==> config.mk <==
export PLATFORM = asap7
export DESIGN_NAME = mac_operand_sequencer_flat
export DESIGN_NICKNAME = d
export VERILOG_FILES = /design/src/rtl/mac_operand_sequencer_pkg.sv /design/src/rtl/mac_operand_sequencer_if.sv /design/src/rtl/mac_operand_sequencer_pp_index_gen.sv /design/src/rtl/mac_operand_sequencer.sv /design/src/flat_wrapper.sv
export SDC_FILE = /design/constraint.sdc
export NUM_CORES = 1
export LEC_CHECK = 0
export BUFFER_PORTS_ARGS = -buffer_cell BUFx2_ASAP7_75t_R
export CAP_MARGIN = 10
export CORE_UTILIZATION = 53
export CORNER = WC
export CTS_CLUSTER_DIAMETER = 8
export DETAILED_ROUTE_END_ITERATION = 10
export PLACE_DENSITY_LB_ADDON = 0.2
export SLEW_MARGIN = 20
export SYNTH_ARGS = -nofsm -noshare
export SYNTH_HDL_FRONTEND = slang
export SYNTH_HIERARCHICAL = 1
export SYNTH_MINIMUM_KEEP_SIZE = 0
export SYNTH_SLANG_ARGS = --single-unit
==> constraint.sdc <==
# times in ps, capacitances in fF
create_clock -name clk -period 735 [get_ports clk]
set_input_delay 73.5 -clock clk [delete_from_list [all_inputs] [get_ports clk]]
set_output_delay 73.5 -clock clk [all_outputs]
set_load 2 [all_outputs]
==> src/rtl/mac_operand_sequencer_pkg.sv <==
// mac_operand_sequencer_pkg: shared mode encodings, lane constants and beat-count helpers
package mac_operand_sequencer_pkg;
  localparam int MAC_MIN_WIDTH_DEF = 8;
  localparam int MAC_LANES = 4;
  typedef enum logic [1:0] {
    MODE_SINGLE = 2'b00,
    MODE_DUAL   = 2'b01,
    MODE_QUAD   = 2'b10,
    MODE_RSVD   = 2'b11
  } mode_e;
  typedef enum logic {
    IDLE  = 1'b0,
    ISSUE = 1'b1
  } state_e;
  function automatic mode_e seq_mode(input logic [1:0] m);
    return m == MODE_RSVD ? MODE_SINGLE : mode_e'(m);
  endfunction
  function automatic logic [1:0] last_beat(input mode_e m);
    return m == MODE_QUAD ? 2'd3 : m == MODE_DUAL ? 2'd1 : 2'd0;
  endfunction
endpackage

==> src/rtl/mac_operand_sequencer_if.sv <==
// mac_operand_sequencer_if: operand input handshake and per-lane output bus
interface mac_operand_sequencer_if #(
  parameter int MAC_MIN_WIDTH  = 8,
  parameter int MAC_CONF_WIDTH = 3,
  parameter int MAC_OPD_WIDTH  = 4 * MAC_MIN_WIDTH
);
  logic [MAC_CONF_WIDTH-1:0] cfg;
  logic [MAC_OPD_WIDTH-1:0]  opd_a;
  logic [MAC_OPD_WIDTH-1:0]  opd_b;
  logic                      in_valid;
  logic                      in_ready;
  logic [MAC_MIN_WIDTH-1:0]  out_a0, out_a1, out_a2, out_a3;
  logic [MAC_MIN_WIDTH-1:0]  out_b0, out_b1, out_b2, out_b3;
  logic [2:0]                out_shift0, out_shift1, out_shift2, out_shift3;
  logic [1:0]                out_beat;
  logic                      out_last;
  logic [MAC_CONF_WIDTH-1:0] out_cfg;
  logic                      out_valid;
  logic                      out_ready;
  logic                      cfg_err;
  modport master (
    output cfg, opd_a, opd_b, in_valid, out_ready,
    input  in_ready, out_a0, out_a1, out_a2, out_a3, out_b0, out_b1, out_b2, out_b3,
    input  out_shift0, out_shift1, out_shift2, out_shift3, out_beat, out_last, out_cfg,
    input  out_valid, cfg_err
  );
  modport slave (
    input  cfg, opd_a, opd_b, in_valid, out_ready,
    output in_ready, out_a0, out_a1, out_a2, out_a3, out_b0, out_b1, out_b2, out_b3,
    output out_shift0, out_shift1, out_shift2, out_shift3, out_beat, out_last, out_cfg,
    output out_valid, cfg_err
  );
endinterface

==> src/rtl/mac_operand_sequencer_pp_index_gen.sv <==
// mac_pp_index_gen: maps (mode, beat, lane) to operand byte indices and product shift
module mac_pp_index_gen
  import mac_operand_sequencer_pkg::*;
(
  input  mode_e      mode,
  input  logic [1:0] beat,
  input  logic [1:0] lane,
  output logic [1:0] a_idx,
  output logic [1:0] b_idx,
  output logic [2:0] shift
);
  // a always follows the lane; b and shift depend on how beats split the B operand
  always_comb begin
    a_idx = lane;
    b_idx = mode == MODE_QUAD ? beat : mode == MODE_DUAL ? {lane[1], beat[0]} : lane;
    shift = mode == MODE_QUAD ? {1'b0, lane} + {1'b0, beat} :
            mode == MODE_DUAL ? {2'b0, lane[0]} + {2'b0, beat[0]} : 3'd0;
  end
endmodule

==> src/rtl/mac_operand_sequencer.sv <==
// mac_operand_sequencer: latches an operand pair and issues per-lane partial-product beats
module mac_operand_sequencer
  import mac_operand_sequencer_pkg::*;
#(
  parameter int MAC_MIN_WIDTH  = MAC_MIN_WIDTH_DEF,
  parameter int MAC_CONF_WIDTH = 3,
  parameter int MAC_OPD_WIDTH  = 4 * MAC_MIN_WIDTH
) (
  input logic clk,
  input logic rst,
  input logic en,
  mac_operand_sequencer_if.slave bus
);
  state_e                    state_q, state_d;
  logic [1:0]                beat_q, beat_d;
  mode_e                     mode_q, mode_d;
  logic [MAC_OPD_WIDTH-1:0]  a_q, a_d, b_q, b_d;
  logic [MAC_CONF_WIDTH-1:0] cfg_q, cfg_d, out_cfg_q, out_cfg_d;
  logic [MAC_MIN_WIDTH-1:0]  out_a_q[MAC_LANES], out_a_d[MAC_LANES];
  logic [MAC_MIN_WIDTH-1:0]  out_b_q[MAC_LANES], out_b_d[MAC_LANES];
  logic [2:0]                out_shift_q[MAC_LANES], out_shift_d[MAC_LANES];
  logic [1:0]                out_beat_q, out_beat_d;
  logic                      out_last_q, out_last_d;
  logic                      out_valid_q, out_valid_d;
  logic                      cfg_err_q, cfg_err_d;
  logic [1:0]                a_idx[MAC_LANES], b_idx[MAC_LANES];
  logic [2:0]                shift[MAC_LANES];
  logic                      fire, accept, adv, load;
  assign fire = en & out_valid_q & bus.out_ready;
  assign bus.in_ready = en & (state_q == IDLE | (out_valid_q & bus.out_ready & out_last_q));
  assign accept = bus.in_ready & bus.in_valid;
  assign adv = fire & ~out_last_q;
  assign load = accept | adv;
  for (genvar l = 0; l < MAC_LANES; l++) begin : g_lane
    mac_pp_index_gen u_idx (
      .mode (mode_d),
      .beat (beat_d),
      .lane (2'(l)),
      .a_idx(a_idx[l]),
      .b_idx(b_idx[l]),
      .shift(shift[l])
    );
  end
  // next-state: a new accept restarts at beat 0, a non-final handshake advances one beat
  always_comb begin
    state_d = accept ? ISSUE : (fire & out_last_q) ? IDLE : state_q;
    beat_d = accept ? 2'd0 : adv ? beat_q + 2'd1 : beat_q;
    mode_d = accept ? seq_mode(bus.cfg[1:0]) : mode_q;
    a_d = accept ? bus.opd_a : a_q;
    b_d = accept ? bus.opd_b : b_q;
    cfg_d = accept ? bus.cfg : cfg_q;
    out_valid_d = load | (out_valid_q & ~fire);
    out_beat_d = load ? beat_d : out_beat_q;
    out_last_d = load ? beat_d == last_beat(mode_d) : out_last_q;
    out_cfg_d = load ? cfg_d : out_cfg_q;
    cfg_err_d = accept & (bus.cfg[1:0] == MODE_RSVD);
    for (int l = 0; l < MAC_LANES; l++) begin
      out_a_d[l] = load ? a_d[a_idx[l]*MAC_MIN_WIDTH +: MAC_MIN_WIDTH] : out_a_q[l];
      out_b_d[l] = load ? b_d[b_idx[l]*MAC_MIN_WIDTH +: MAC_MIN_WIDTH] : out_b_q[l];
      out_shift_d[l] = load ? shift[l] : out_shift_q[l];
    end
  end
  // state and registered outputs; reset discards any operation in flight
  always_ff @(posedge clk or posedge rst) begin
    if (rst) begin
      state_q <= IDLE;
      beat_q <= 2'd0;
      mode_q <= MODE_SINGLE;
      a_q <= '0;
      b_q <= '0;
      cfg_q <= '0;
      out_cfg_q <= '0;
      out_a_q <= '{default: '0};
      out_b_q <= '{default: '0};
      out_shift_q <= '{default: '0};
      out_beat_q <= 2'd0;
      out_last_q <= 1'b0;
      out_valid_q <= 1'b0;
      cfg_err_q <= 1'b0;
    end else begin
      state_q <= state_d;
      beat_q <= beat_d;
      mode_q <= mode_d;
      a_q <= a_d;
      b_q <= b_d;
      cfg_q <= cfg_d;
      out_cfg_q <= out_cfg_d;
      out_a_q <= out_a_d;
      out_b_q <= out_b_d;
      out_shift_q <= out_shift_d;
      out_beat_q <= out_beat_d;
      out_last_q <= out_last_d;
      out_valid_q <= out_valid_d;
      cfg_err_q <= cfg_err_d;
    end
  end
  assign bus.out_a0 = out_a_q[0];
  assign bus.out_a1 = out_a_q[1];
  assign bus.out_a2 = out_a_q[2];
  assign bus.out_a3 = out_a_q[3];
  assign bus.out_b0 = out_b_q[0];
  assign bus.out_b1 = out_b_q[1];
  assign bus.out_b2 = out_b_q[2];
  assign bus.out_b3 = out_b_q[3];
  assign bus.out_shift0 = out_shift_q[0];
  assign bus.out_shift1 = out_shift_q[1];
  assign bus.out_shift2 = out_shift_q[2];
  assign bus.out_shift3 = out_shift_q[3];
  assign bus.out_beat = out_beat_q;
  assign bus.out_last = out_last_q;
  assign bus.out_cfg = out_cfg_q;
  assign bus.out_valid = out_valid_q;
  assign bus.cfg_err = cfg_err_q;
endmodule

==> src/flat_wrapper.sv <==
// flat-port wrapper written by rule: the top's interface ports become plain ports
module mac_operand_sequencer_flat import mac_operand_sequencer_pkg::*;
#(
  parameter int MAC_MIN_WIDTH  = MAC_MIN_WIDTH_DEF,
  parameter int MAC_CONF_WIDTH = 3,
  parameter int MAC_OPD_WIDTH  = 4 * MAC_MIN_WIDTH
)
  (clk, rst, en, bus_cfg, bus_opd_a, bus_opd_b, bus_in_valid, bus_out_ready, bus_in_ready, bus_out_a0, bus_out_a1, bus_out_a2, bus_out_a3, bus_out_b0, bus_out_b1, bus_out_b2, bus_out_b3, bus_out_shift0, bus_out_shift1, bus_out_shift2, bus_out_shift3, bus_out_beat, bus_out_last, bus_out_cfg, bus_out_valid, bus_cfg_err);
  mac_operand_sequencer_if #(.MAC_MIN_WIDTH(MAC_MIN_WIDTH), .MAC_CONF_WIDTH(MAC_CONF_WIDTH), .MAC_OPD_WIDTH(MAC_OPD_WIDTH)) bus_i ();
  input logic clk;
  input logic rst;
  input logic en;
  input wire logic [$bits(bus_i.cfg)-1:0] bus_cfg;
  input wire logic [$bits(bus_i.opd_a)-1:0] bus_opd_a;
  input wire logic [$bits(bus_i.opd_b)-1:0] bus_opd_b;
  input wire logic [$bits(bus_i.in_valid)-1:0] bus_in_valid;
  input wire logic [$bits(bus_i.out_ready)-1:0] bus_out_ready;
  output wire logic [$bits(bus_i.in_ready)-1:0] bus_in_ready;
  output wire logic [$bits(bus_i.out_a0)-1:0] bus_out_a0;
  output wire logic [$bits(bus_i.out_a1)-1:0] bus_out_a1;
  output wire logic [$bits(bus_i.out_a2)-1:0] bus_out_a2;
  output wire logic [$bits(bus_i.out_a3)-1:0] bus_out_a3;
  output wire logic [$bits(bus_i.out_b0)-1:0] bus_out_b0;
  output wire logic [$bits(bus_i.out_b1)-1:0] bus_out_b1;
  output wire logic [$bits(bus_i.out_b2)-1:0] bus_out_b2;
  output wire logic [$bits(bus_i.out_b3)-1:0] bus_out_b3;
  output wire logic [$bits(bus_i.out_shift0)-1:0] bus_out_shift0;
  output wire logic [$bits(bus_i.out_shift1)-1:0] bus_out_shift1;
  output wire logic [$bits(bus_i.out_shift2)-1:0] bus_out_shift2;
  output wire logic [$bits(bus_i.out_shift3)-1:0] bus_out_shift3;
  output wire logic [$bits(bus_i.out_beat)-1:0] bus_out_beat;
  output wire logic [$bits(bus_i.out_last)-1:0] bus_out_last;
  output wire logic [$bits(bus_i.out_cfg)-1:0] bus_out_cfg;
  output wire logic [$bits(bus_i.out_valid)-1:0] bus_out_valid;
  output wire logic [$bits(bus_i.cfg_err)-1:0] bus_cfg_err;
  assign bus_i.cfg = bus_cfg;
  assign bus_i.opd_a = bus_opd_a;
  assign bus_i.opd_b = bus_opd_b;
  assign bus_i.in_valid = bus_in_valid;
  assign bus_i.out_ready = bus_out_ready;
  assign bus_in_ready = bus_i.in_ready;
  assign bus_out_a0 = bus_i.out_a0;
  assign bus_out_a1 = bus_i.out_a1;
  assign bus_out_a2 = bus_i.out_a2;
  assign bus_out_a3 = bus_i.out_a3;
  assign bus_out_b0 = bus_i.out_b0;
  assign bus_out_b1 = bus_i.out_b1;
  assign bus_out_b2 = bus_i.out_b2;
  assign bus_out_b3 = bus_i.out_b3;
  assign bus_out_shift0 = bus_i.out_shift0;
  assign bus_out_shift1 = bus_i.out_shift1;
  assign bus_out_shift2 = bus_i.out_shift2;
  assign bus_out_shift3 = bus_i.out_shift3;
  assign bus_out_beat = bus_i.out_beat;
  assign bus_out_last = bus_i.out_last;
  assign bus_out_cfg = bus_i.out_cfg;
  assign bus_out_valid = bus_i.out_valid;
  assign bus_cfg_err = bus_i.cfg_err;
  mac_operand_sequencer #(.MAC_MIN_WIDTH(MAC_MIN_WIDTH), .MAC_CONF_WIDTH(MAC_CONF_WIDTH), .MAC_OPD_WIDTH(MAC_OPD_WIDTH)) u_core (.clk(clk), .rst(rst), .en(en), .bus(bus_i));
endmodule
== Yosys cells after proc, flatten, opt, wreduce, memory -nomap -nowiden ==
Cells that the tools add are included.

* Input bits: 72
* Word-level logic and storage cells: 78
* Register bits: 156
* Output and inout port bits: 85

* Bitwise logic cells: 16
* Equality and inequality tests: 4
* Reductions and logical operators: 1
* $add $sub $neg: 5
* Shifts and indexed selects: 4
* Mux-type cells: 25

{| class="wikitable"
|+ Operator list
! cell !! number
|-
| $shiftx A32 B6 Y8 || 4
|-
| $mux W32 || 2
|-
| $mux W2 || 11
|-
| $mux W3 || 4
|-
| $and A1 B1 Y1 || 10
|-
| $mux W1 || 8
|-
| $add A2 B2 Y3 const A || 2
|-
| $eq A2 B2 Y1 const B || 2
|-
| $add A1 B2 Y3 const A || 1
|-
| $not A1 Y1 || 3
|-
| $or A1 B1 Y1 || 3
|-
| $add A1 B1 Y2 const A || 1
|-
| $add A2 B1 Y2 const B || 1
|-
| $eq A2 B1 Y1 const B || 1
|-
| $eq A2 B2 Y1 || 1
|-
| $reduce_bool A2 Y1 || 1
|}

== Logic depth before layout (Yosys ltp) ==
Gate-level depths: netlist of run 1.

* Depth after elaboration: 10
* Mapped depth: 16
* Mapped depth without buffers: 13

== Modules after synthesis ==
The synthesis of run 1 kept the hierarchy.

{| class="wikitable"
|+ Modules (own cells, without submodules)
! module !! area an instance (um^2) !! cells an instance !! instances !! sequential area each (um^2)
|-
| mac_operand_sequencer || 139.093 || 1066 || 1 || 59.136
|-
| mac_pp_index_gen || 1.779 || 18 || 4 || 0.000
|}

== Worst setup path before layout of run 1 ==
Ideal clock, no wire load.

* Kind: register to register
* Start: register u_core.out_valid_q (netlist: u_core/bus.out_valid)
* End: register u_core.out_b_q (netlist bit u_core/bus.out_b3[7])
* Buffers on the path: 3
* Required time: 697.8 ps
* Slack: -50.6 ps
* Cell stages (with the launch flop): 16
* Setup time: 37.2 ps
* Data arrival time: 748.4 ps
* Period minus slack after synthesis: 785.6 ps
* Path through: DFFASRHQNx1 -> NOR2x1 -> AO21x1 -> BUFx6f -> AND2x4 -> BUFx6f -> BUFx3 -> NAND2x1 -> OAI22x1 -> XOR2x1 -> AO21x2 -> INVx1 -> OR2x2 -> OA33x2 -> AO21x1 -> OAI21x1

{| class="wikitable"
|+ RTL lines
! element !! RTL line !! RTL
|-
| start, declared || mac_operand_sequencer.sv:24 || <nowiki>logic out_valid_q, out_valid_d;</nowiki>
|-
| start signal, assigned || mac_operand_sequencer.sv:93 || <nowiki>out_valid_q <= out_valid_d;</nowiki>
|-
| end signal, assigned || mac_operand_sequencer.sv:89 || <nowiki>out_b_q <= out_b_d;</nowiki>
|-
| end, declared || mac_operand_sequencer.sv:20 || <nowiki>logic [MAC_MIN_WIDTH-1:0] out_b_q[MAC_LANES], out_b_d[MAC_LANES];</nowiki>
|}

== Worst setup path after layout of run 1 ==
* Start: register u_core.out_valid_q (netlist: u_core/bus.out_valid)
* End: register u_core.out_a_q (netlist bit u_core/bus.out_a2[4])

* Cells in the longest elaborated chain, start to end: 6
* Elaborated cells between the ends (all ways): 10
* Those cells by class: mux (1); bitwise (9)

{| class="wikitable"
|+ Ends and longest elaborated chain
! element !! RTL line !! RTL
|-
| $and A1 B1 Y1 (2 in a row) || mac_operand_sequencer.sv:30 || <nowiki>assign bus.in_ready = en & (state_q == IDLE | (out_valid_q & bus.out_ready & out_last_q));</nowiki>
|-
| $or A1 B1 Y1 || mac_operand_sequencer.sv:30 ||
|-
| $and A1 B1 Y1 || mac_operand_sequencer.sv:30 ||
|-
| $and A1 B1 Y1 || mac_operand_sequencer.sv:31 || <nowiki>assign accept = bus.in_ready & bus.in_valid;</nowiki>
|-
| $mux W32 / $or A1 B1 Y1 (equally long branches) || mac_operand_sequencer.sv:49, mac_operand_sequencer.sv:33 ||
|-
| end signal, assigned || mac_operand_sequencer.sv:88 || <nowiki>out_a_q <= out_a_d;</nowiki>
|-
| end, declared || mac_operand_sequencer.sv:19 || <nowiki>logic [MAC_MIN_WIDTH-1:0] out_a_q[MAC_LANES], out_a_d[MAC_LANES];</nowiki>
|}

Several ways; a longest one is shown, not always the timed one.
A chain may end at the register's enable or synchronous reset.

==> results of run 1 <==
[worst register-to-register path: cells and delay by family (launching register included)]
family	cells	stage delay, ps
flops	1	111
compound gates	4	303
buf+inv	2	229
simple gates	1	36
[flip-flops by register name, summed over array words and instances, names as in the netlist]
register / flops
u_core/state_q: 1
u_core/bus.out_valid: 1
u_core/bus.out_b1: 8
u_core/bus.out_a1: 8
u_core/bus.out_shift2: 3
u_core/bus.out_b0: 8
u_core/cfg_q: 3
u_core/b_q: 32
u_core/bus.out_b3: 8
u_core/bus.out_beat: 2
u_core/bus.out_cfg: 3
u_core/bus.out_a0: 8
u_core/bus.out_shift1: 3
u_core/bus.cfg_err: 1
u_core/bus.out_a2: 8
u_core/bus.out_shift0: 3
u_core/bus.out_shift3: 3
u_core/beat_q: 2
u_core/bus.out_last: 1
u_core/a_q: 32
u_core/bus.out_a3: 8
u_core/bus.out_b2: 8
u_core/mode_q: 2
[cell families (layout without fill, tap and decap cells)]
| group | after synthesis | in the layout | synth area share |
|---|---|---|---|
| DFF | 156 | 156 | 0.4045 |
| AOI/OAI and AO/OA | 354 | 354 | 0.2717 |
| xor gates and xnor gates | 13 | 13 | 0.01466 |
| other | 2 | 184 | 0.0005983 |
| adders and majority gates | 4 | 4 | 0.005584 |
| and+or+nand+nor | 317 | 317 | 0.1912 |
| buffers and inverters | 292 | 436 | 0.1118 |
[power by group]
group	total (mW)	internal (mW)	leakage [nW]	switching (mW)
clock	0.176	0.0948	98.7	0.0806
sequential	0.159	0.158	448	0.0000267
combinational	0.0418	0.0152	1500	0.0251
[cells in the final DEF (no fill, tap or decap), drive strengths merged]
cell,instances
OAI22,8
BUF,221
OA33,40
OA21,39
DFFASRHQN,156
AO32,1
XNOR2,3
FA,4
TIEHI,170
AO22,21
OAI21,25
AND4,1
AO21,132
AND3,59
OA222,3
NOR2,42
OR3,3
AOI21,41
INV,214
XOR2,10
CKINVDC,1
OA211,23
NAND2,89
AO221,20
AND2,102
OR4,1
TIELO,14
OR2,20
AOI221,1
[final cells by class]
| type | instances | area (um^2) |
|---|---|---|
| inverter | 204 | 9.156 |
| clock buffer | 21 | 4.024 |
| fill | 1580 | 101.6 |
| tie | 184 | 8.048 |
| sequential | 156 | 59.14 |
| tap | 122 | 3.558 |
| clock inverter | 11 | 1.210 |
| multi-input combinational | 688 | 70.73 |
| timing repair buffer | 200 | 15.54 |
[routing by layer]
layer,wire length [um],GRT usage,vias up
M1,-,-,4205
M2,1208,0.2837,6148
M3,1807,0.2636,936
M4,420,0.03149,128
M5,120,0.03005,0
M6,0,0,0
M7,0,0,-
[worst paths after layout]
path / from / end / slack (ps) / depth (start not counted)
max: u_core/bus.out_valid / u_core/bus.out_a2[4] / 25 / 7
min: bus_cfg[2] / u_core/cfg_q[2] / 10 / 3
max reg2reg: u_core/bus.out_valid / u_core/bus.out_a2[4] / 25 / 7
min reg2reg: u_core/cfg_q[1] / u_core/cfg_q[1] / 85 / 1
max in group asynchronous: rst / u_core/cfg_q[2] / 458 / 7
min in group asynchronous: rst / u_core/bus.out_b0[4] / 10 / 4
[repair_timing]
action,CTS,global route
gates resized for setup,0,0
hold buffers,12,4
setup endpoints to repair,0,1
endpoints found under the hold margin,12,50
setup buffers,0,2
==> run metrics, run 1 <==
status complete, no violations; dominant delay contributor by cell family on the critical path compound AO/OA/AOI/OAI gates; total standard cell area after synthesis 146.2 um^2; pin count of the biggest net entering global routing 88; clock insertion delay at the later pin of the skew report 127 ps; drt first pass iters 5; final core occ 0.6278; number of placement rows 61; fraction of registers with async set or reset after synthesis 1.000; top cells by count, synth INVx1_ASAP7_75t_R (195), DFFASRHQNx1_ASAP7_75t_R (156), AO21x1_ASAP7_75t_R (120), AND2x2_ASAP7_75t_R (101), NAND2x1_ASAP7_75t_R (88); cell chain of the critical path NOR2x1 -> AO21x2 -> BUFx3 -> AO21x2 -> BUFx2 -> OA211x2 -> AO21x1; Hold WS 9.750 ps; clock-pin slew on the worst setup and hold paths 25 ps; overall overflow remaining after global route 0; Die ar. 346.3 um^2; Hold WC Path Type in2reg; Die Wd 18.61 um; sequential share of the synthesized area 0.4045; required time at the worst-slack endpoint 830 ps; total power divided by cell area 2195 nW/um^2; Finish-stage setup viols 0; total number of yosys warnings 37; via count of the first global-routing pass 10362; via count of the routed design 11417; weighted congestion at the end of routability-driven global placement 0.5973; cell type contributing the most total cell area after synthesis DFFASRHQNx1_ASAP7_75t_R; Layout Skew 8.487 ps; final-layout setup total negative slack 0 ps; Synth top area share 0.4045; Sinks on Clock Net 156; Ant. Diodes 0; buffers and inverters on the worst path 2; critical path class reg2reg; fraction of layout instances using a drive strength above 1 0.3463; fraction of the cycle the final worst path needs 0.9657; IO Port Bufs 156; placed cell count 1532; measured slew at the worst slew-check pin 259.8 ps; clock tree from TritonCTS built; Antenna Violating Nets Remaining 0; ys flop type DFFASRHQNx1_ASAP7_75t_R; Die Y-Extent 18.61 um; Crit path largest cell delay 137 ps; final worst setup slack 25.18 ps; Min Clock Period, post-route 709.8 ps; wire length of the first global-routing pass 5453 um; Fin. Hold Viols 0; number of unique standard cell types used by synthesis 38; root buffer cell BUFx4_ASAP7_75t_R; count of unresolved DRC violations after routing 0; total count of max-transition violations in the final report 0; fin area 171.4 um^2; initial cell density of the core 0.5355; arrival time worst endpoint 805 ps; pre-CTS setup slack 28.92 ps; DP Wirelength 2684 um; final standard cell count with taps included and fillers excluded 1586; Post-Synthesis Mean Instance Area 0.1285 um^2; routed length per placed instance 2.243 um; Max H-tree Level 4; placed standard-cell area 163.8 um^2; top cells by area in the synthesized netlist DFFASRHQNx1_ASAP7_75t_R (40%), AO21x1_ASAP7_75t_R (7.2%), AND2x2_ASAP7_75t_R (6.0%), INVx1_ASAP7_75t_R (5.8%), NAND2x1_ASAP7_75t_R (5.3%); Max stage delay cell, worst path AO21x2_ASAP7_75t_R; deepest clock path buffer count 2; Total Wirelength 3557 um; all-layer global routing usage 0.1244; maximum vdd ir drop 0.001484 V; Worst path most repeated cell AO21x2_ASAP7_75t_R; layout overhead on the synthesized area 17.23%; Achievable Freq 1.409 GHz; most frequent cell after synthesis INVx1_ASAP7_75t_R; core outline area 273.0 um^2; RSZ-0062 raised after global routing false; TritonCTS Buffers 17; Max FO, Critical Path 57; static leakage power 2051 nW; cells after synthesis 1138; relative max-transition margin 0.1882; FF+latch count, synth 156; total power 376.2 uW; Avg Vias per Cell 7.199; crit end category flop; number of max-cap violations 0; number of top-level design ports 157; NumNets Final 1527; detailed router's first-iteration violation count 372; CP Launch Type flop
(Power assumes the default switching activity.)
==> inputs of run 2 (changes only) <==
--- a/config.mk
+++ b/config.mk
@@ -7,10 +7,11 @@
 export LEC_CHECK = 0
 export BUFFER_PORTS_ARGS = -buffer_cell BUFx2_ASAP7_75t_R
 export CAP_MARGIN = 10
-export CORE_UTILIZATION = 53
+export CORE_UTILIZATION = 60
 export CORNER = WC
 export CTS_CLUSTER_DIAMETER = 8
 export DETAILED_ROUTE_END_ITERATION = 10
+export HOLD_SLACK_MARGIN = 5.0
 export PLACE_DENSITY_LB_ADDON = 0.2
 export SLEW_MARGIN = 20
 export SYNTH_ARGS = -nofsm -noshare
@@ -18,3 +19,4 @@
 export SYNTH_HIERARCHICAL = 1
 export SYNTH_MINIMUM_KEEP_SIZE = 0
 export SYNTH_SLANG_ARGS = --single-unit
+export TNS_END_PERCENT = 100
==> constraint.sdc (replaced) <==
# times in ps, capacitances in fF
create_clock -name clk -period 850 [get_ports clk]
set_input_delay 85 -clock clk [delete_from_list [all_inputs] [get_ports clk]]
set_output_delay 85 -clock clk [all_outputs]
set_load 2 [all_outputs]
==> run 2 against run 1 <==
  * Combinational power down 15%
  * Die area down 10%
  * Critical path depth up 5
  * Via count up 1.2%
  * Utilization up 8.5 points
  * Clock-buffer cell count down 3
  * Power down 13%
  * First-iteration DRC count down 26%
  * Sequential share of layout area up 0.14 points
==> run metrics, run 2 (synthesized netlist as in run 1, its figures left out) <==
status complete, no violations; IO Port Bufs 156 (unchanged); routed length per placed instance 2.260 um (+0.79%); arrival time worst endpoint 874 ps (+69 ps); Crit path largest cell delay 112 ps (-26 ps); dominant delay contributor by cell family on the critical path compound AO/OA/AOI/OAI gates; final core occ 0.7131 (+0.08539); Max stage delay cell, worst path DFFASRHQNx1_ASAP7_75t_R; maximum vdd ir drop 0.001163 V (-22%); wire length of the first global-routing pass 5476 um (+0.42%); drt first pass iters 6 (+1); Min Clock Period, post-route 780.6 ps (+70.77 ps); total power divided by cell area 1915 nW/um^2 (-13%); number of placement rows 57 (-6.6%); Max H-tree Level 4 (unchanged); total count of max-transition violations in the final report 0 (unchanged); commonest non-fill, non-tap cells in the layout INVx1_ASAP7_75t_R (194), BUFx2_ASAP7_75t_R (174), TIEHIx1_ASAP7_75t_R (170); clock insertion delay at the later pin of the skew report 127 ps (about the same); via count of the routed design 11552 (+1.2%); via count of the first global-routing pass 10207 (-1.5%); weighted congestion at the end of routability-driven global placement 0.6337 (+6.1%); static leakage power 2021 nW (-1.5%); number of max-cap violations 0 (unchanged); Avg Vias per Cell 7.391 (+2.7%); fraction of the cycle the final worst path needs 0.9183 (-0.04740); Die ar. 310.1 um^2 (-10%); NumNets Final 1512 (-0.98%); CP Launch Type flop; detailed router's first-iteration violation count 274 (-26%); crit end category flop; RSZ-0062 raised after global routing false; fillers 1300 (-18%); Layout Skew 9.651 ps (+1.164 ps); all-layer global routing usage 0.1393 (+0.01493); DP Wirelength 2652 um (-1.2%); Total Wirelength 3533 um (-0.67%); Max FO, Critical Path 22 (-61%); biggest registers after layout u_core/a_q x32, u_core/b_q x32; logic depth of the worst setup path including buffers 12 (+5); worst r2r path cells 12 (+5); critical path class reg2reg; cell chain of the critical path NOR2x1 -> AO21x2 -> AND2x4 -> NAND2x1 -> OAI22x1 -> XOR2x1 -> AO21x2 -> BUFx2 -> OR2x2 -> OA33x2 -> AO21x1 -> OAI21x1; Fin. Hold Viols 0 (unchanged); cts repair resizes 0 (unchanged); Finish-stage setup viols 0 (unchanged); Hold WC Path Type in2reg; required time at the worst-slack endpoint 943 ps (+113 ps); Die Y-Extent 17.61 um (-5.4%); cell depth of the worst hold path 2 (-1); Ant. Diodes 0 (unchanged); relative max-transition margin 0.2437 (+0.05553); root buffer cell BUFx4_ASAP7_75t_R; number of top-level design ports 157 (unchanged); pin count of the biggest net entering global routing 67 (-24%); deepest clock path buffer count 2 (unchanged); Sinks on Clock Net 156 (unchanged); fraction of layout instances using a drive strength above 1 0.3375 (-0.008837); count of unresolved DRC violations after routing 0 (unchanged); core outline area 239.3 um^2 (-12%); Worst path most repeated cell AO21x2_ASAP7_75t_R; measured slew at the worst slew-check pin 242.0 ps (-17.77 ps); clock tree from TritonCTS built; final-layout setup total negative slack 0 ps (unchanged); Achievable Freq 1.281 GHz (-9.1%); buffers and inverters on the worst path 1 (-1); TritonCTS Buffers 17 (unchanged); initial cell density of the core 0.6109 (+0.07539); commonest non-fill, non-tap cell in the layout INVx1_ASAP7_75t_R; layout overhead on the synthesized area 16.74%; clock-pin slew on the worst setup and hold paths 29 ps (+3 ps); Die Wd 17.61 um (-5.4%); Antenna Violating Nets Remaining 0 (unchanged); overall overflow remaining after global route 0 (unchanged)
[run 2: changes by cell type in the layout (fill, tap and decap cells not counted), moves of 2 or more]
cell	change
INVx4_ASAP7_75t_R	-2
BUFx2_ASAP7_75t_R	-15
INVx2_ASAP7_75t_R	-2
CKINVDCx5p33_ASAP7_75t_R	+4
INVx6_ASAP7_75t_R	+2
INVx1_ASAP7_75t_R	+2
INVx3_ASAP7_75t_R	-2
[run 2: area by class of cell]
type                    instances  area, um^2  share of cell area
clock buffers                  18       3.543             0.02076
clock inverters                14       2.785             0.01632
inverters                     204       9.098             0.05330
multi-input cells             688       70.67              0.4140
flip-flops and latches        156       59.14              0.3465
well taps                     114       3.324             0.01948
tie cells                     184       8.048             0.04715
repair buffers                185       14.08             0.08251
[run 2: per-stage QoR]
step           setup WS [ps]  hold WS (ps)  power [mW]  std cells  area (um^2)
6_report               69.41         10.01      0.3269       1563        170.7
5_1_grt                49.37         6.061      0.3343       1563        170.7
4_1_cts                82.30         5.507      0.3250       1554        169.7
3_5_place_dp           88.29         91.39      0.1741       1519        163.1
3_3_place_gp           97.07         89.35      0.1739       1519        163.1
2_1_floorplan          17.97         76.34      0.1699       1320        154.2
[run 2: power by group]
group          total (mW)  leakage, nW  switching (mW)  internal (mW)
Clock               0.154         99.2          0.0766         0.0771
Sequential          0.137          448       0.0000246          0.137
Combinational      0.0356         1470          0.0218         0.0124
[run 2: path summary, 6_finish.rpt]
check	startpoint	end	slack (ps)
min in group asynchronous	rst	u_core/bus.out_cfg[0]	26
max in group asynchronous	rst	u_core/bus.out_b0[1]	594
worst max-delay path	u_core/bus.out_valid	u_core/bus.out_b2[0]	69
worst min-delay path	bus_opd_b[19]	u_core/b_q[19]	10
worst max register to register	u_core/bus.out_valid	u_core/bus.out_b2[0]	69
worst min register to register	u_core/cfg_q[1]	u_core/cfg_q[1]	87
[run 2: per-layer routing]
layer | global-route usage | wire [um] | up-vias
M7 | 0 | 0 | -
M6 | 0 | 0 | 0
M5 | 0.02804 | 96 | 2
M4 | 0.04500 | 622 | 127
M3 | 0.2645 | 1653 | 1138
M2 | 0.3513 | 1160 | 6109
M1 | - | - | 4176
[run 2: what timing repair did]
item,4_1_cts,5_1_grt
hold endpoints to repair,2,10
setup buffers,0,0
endpoints found under the setup margin,0,0
hold buffers,3,5
==> inputs of run 3 (changes only) <==
--- a/config.mk
+++ b/config.mk
@@ -7,7 +7,9 @@
 export LEC_CHECK = 0
 export BUFFER_PORTS_ARGS = -buffer_cell BUFx2_ASAP7_75t_R
 export CAP_MARGIN = 10
-export CORE_UTILIZATION = 60
+export CELL_PAD_IN_SITES_DETAIL_PLACEMENT = 1
+export CELL_PAD_IN_SITES_GLOBAL_PLACEMENT = 2
+export CORE_UTILIZATION = 41
 export CORNER = WC
 export CTS_CLUSTER_DIAMETER = 8
 export DETAILED_ROUTE_END_ITERATION = 10
==> run 3 against run 2 <==
  * First-iteration DRC count up 24%
  * Critical path depth unchanged
  * Die area up 41%
  * Clock-buffer cell count up 1
  * Setup slack worse by 24 ps
  * Cell count up 1.6%
  * Fmax down 3.0%
  * Largest power group unchanged
==> run metrics, run 3 (synthesized netlist as in run 1, its figures left out) <==
Finish-stage setup viols 0 (unchanged); fin area 170.7 um^2 (about the same); status complete, no violations; clock insertion delay at the later pin of the skew report 128 ps (about the same); Die Y-Extent 20.88 um (+19%); arrival time worst endpoint 900 ps (+26 ps); core outline area 351.1 um^2 (+47%); Avg Vias per Cell 7.132 (-3.5%); layout overhead on the synthesized area 16.72% (about the same); root buffer cell BUFx4_ASAP7_75t_R; count of unresolved DRC violations after routing 0 (unchanged); CP Launch Type flop; Max H-tree Level 4 (unchanged); Die Wd 20.88 um (+19%); Max stage delay cell, worst path DFFASRHQNx1_ASAP7_75t_R; M3 Use GR 0.2354 (-0.02908); relative max-transition margin 0.2085 (-0.03517); measured slew at the worst slew-check pin 253.3 ps (+11.25 ps); Fin. Hold Viols 0 (unchanged); Worst path most repeated cell AO21x2_ASAP7_75t_R; Antenna Violating Nets Remaining 0 (unchanged); final worst setup slack 45.30 ps (-24.12 ps); pin count of the biggest net entering global routing 87 (+30%); Sinks on Clock Net 156 (unchanged); biggest registers after layout u_core/a_q x32, u_core/b_q x32; total power 327.0 uW (about the same); number of placement rows 69 (+21%); Die ar. 436.1 um^2 (+41%); M4 GRT Util 0.02447 (-0.02052); DP Wirelength 2912 um (+9.8%); final-layout setup total negative slack 0 ps (unchanged); clock-pin slew on the worst setup and hold paths 26 ps (-2 ps); fraction of the cycle the final worst path needs 0.9467 (+0.02837); final standard cell count with taps included and fillers excluded 1588 (+1.6%); weighted congestion at the end of routability-driven global placement 0.5788 (-8.7%); number of top-level design ports 157 (unchanged); deepest clock path buffer count 2 (unchanged); static leakage power 2031 nW (+0.48%); IO Port Bufs 156 (unchanged); Achievable Freq 1.243 GHz (-3.0%); Ant. Diodes 0 (unchanged); crit end category flop; fraction of layout instances using a drive strength above 1 0.3379 (+0.0004569); cell chain of the critical path NOR2x1 -> AO21x2 -> AND2x4 -> NAND2x1 -> OAI22x1 -> XOR2x1 -> AO21x2 -> INVx1 -> OR2x2 -> OA33x2 -> AO21x1 -> OAI21x1; Hold WS 11.03 ps (+1.017 ps); global-route track usage on M2 0.2422 (-0.1090); total count of max-transition violations in the final report 0 (unchanged); Min Clock Period, post-route 804.7 ps (+24.12 ps); clock tree from TritonCTS built; cts repair resizes 0 (unchanged); initial cell density of the core 0.4164 (-0.1944); Layout Skew 8.586 ps (-1.064 ps); placed cell count 1542 (+1.5%); Crit path largest cell delay 113 ps (about the same); commonest non-fill, non-tap cell in the layout INVx1_ASAP7_75t_R; via count of the first global-routing pass 10535 (+3.2%); maximum vdd ir drop 0.0009431 V (-19%); NumNets Final 1513 (+0.066%); drt first pass iters 4 (-2); Most Crowded Layer GR M2; all-layer global routing usage 0.1081 (-0.03116); detailed router's first-iteration violation count 341 (+24%); final core occ 0.4861 (-0.2271); total power divided by cell area 1916 nW/um^2 (about the same); pre-CTS setup slack 54.38 ps (-33.91 ps); wire length of the first global-routing pass 5882 um (+7.4%); TritonCTS Buffers 17 (unchanged); commonest non-fill, non-tap cells in the layout INVx1_ASAP7_75t_R (194), BUFx2_ASAP7_75t_R (177), TIEHIx1_ASAP7_75t_R (170); critical path class reg2reg; required time at the worst-slack endpoint 945 ps (+2 ps); number of max-cap violations 0 (unchanged); Hold WC Path Type in2reg; overall overflow remaining after global route 0 (unchanged); placed standard-cell area 163.8 um^2 (+0.42%); Max FO, Critical Path 22 (unchanged); RSZ-0062 raised after global routing false; routed length per placed instance 2.457 um (+8.7%); via count of the routed design 11325 (-2.0%); Total Wirelength 3902 um (+10%)
-- run 3: cell count changes in the layout (fill, tap and decap cells not counted), moves of 2 or more --
cell / previous run / this run
BUFx12f_ASAP7_75t_R: 0 / 2
BUFx2_ASAP7_75t_R: 174 / 177
CKINVDCx5p33_ASAP7_75t_R: 5 / 2
INVx5_ASAP7_75t_R: 2 / 4
-- run 3: cell type report --
type,instances,area [um^2]
clock buffers,19,3.747
clock inverters,13,1.720
fillers,2513,180.4
inverters,204,9.098
multi-input cells,688,70.67
flip-flops and latches,156,59.14
well taps,138,4.024
tie cells,184,8.048
repair buffers,186,14.22
-- run 3: final timing paths --
check / from / end / slack, ps / depth (start not counted)
worst min-delay path: en / u_core/bus.out_valid / 11 / 3
worst max register to register: u_core/bus.out_valid / u_core/bus.out_b3[0] / 45 / 12
max in group asynchronous: rst / u_core/bus.out_b2[5] / 616 / 4
min in group asynchronous: rst / u_core/a_q[18] / 16 / 3
worst min register to register: u_core/cfg_q[1] / u_core/cfg_q[1] / 81 / 1
worst max-delay path: u_core/bus.out_valid / u_core/bus.out_b3[0] / 45 / 12
-- run 3: what timing repair did --
item | CTS | global route
hold buffers | 10 | 2
setup buffers | 0 | 0
hold endpoints to repair | 48 | 2
-- run 3: per-layer routing --
| layer | part of all wire | wire [um] |
|---|---|---|
| M3 | 0.52 | 2047 |
| M7 | 0 | 0 |
| M2 | 0.37 | 1438 |
| M6 | 0 | 0 |
| M5 | 0.025 | 99 |
| M4 | 0.081 | 318 |
-- run 3: worst max-delay path, delay by kind of cell (launching register included) --
family                 cells  cell delay, ps
XOR/XNOR                   1              68
AND/OR/NAND/NOR            4             188
flip-flops                 1             113
buffers and inverters      1              44
AO/OA/AOI/OAI              6             348
-- run 3: where the power goes --
group	switching [mW]	total (mW)	internal (mW)
clock	0.0749	0.154	0.0793
sequential	0.0000216	0.137	0.137
combinational	0.0218	0.0353	0.0121
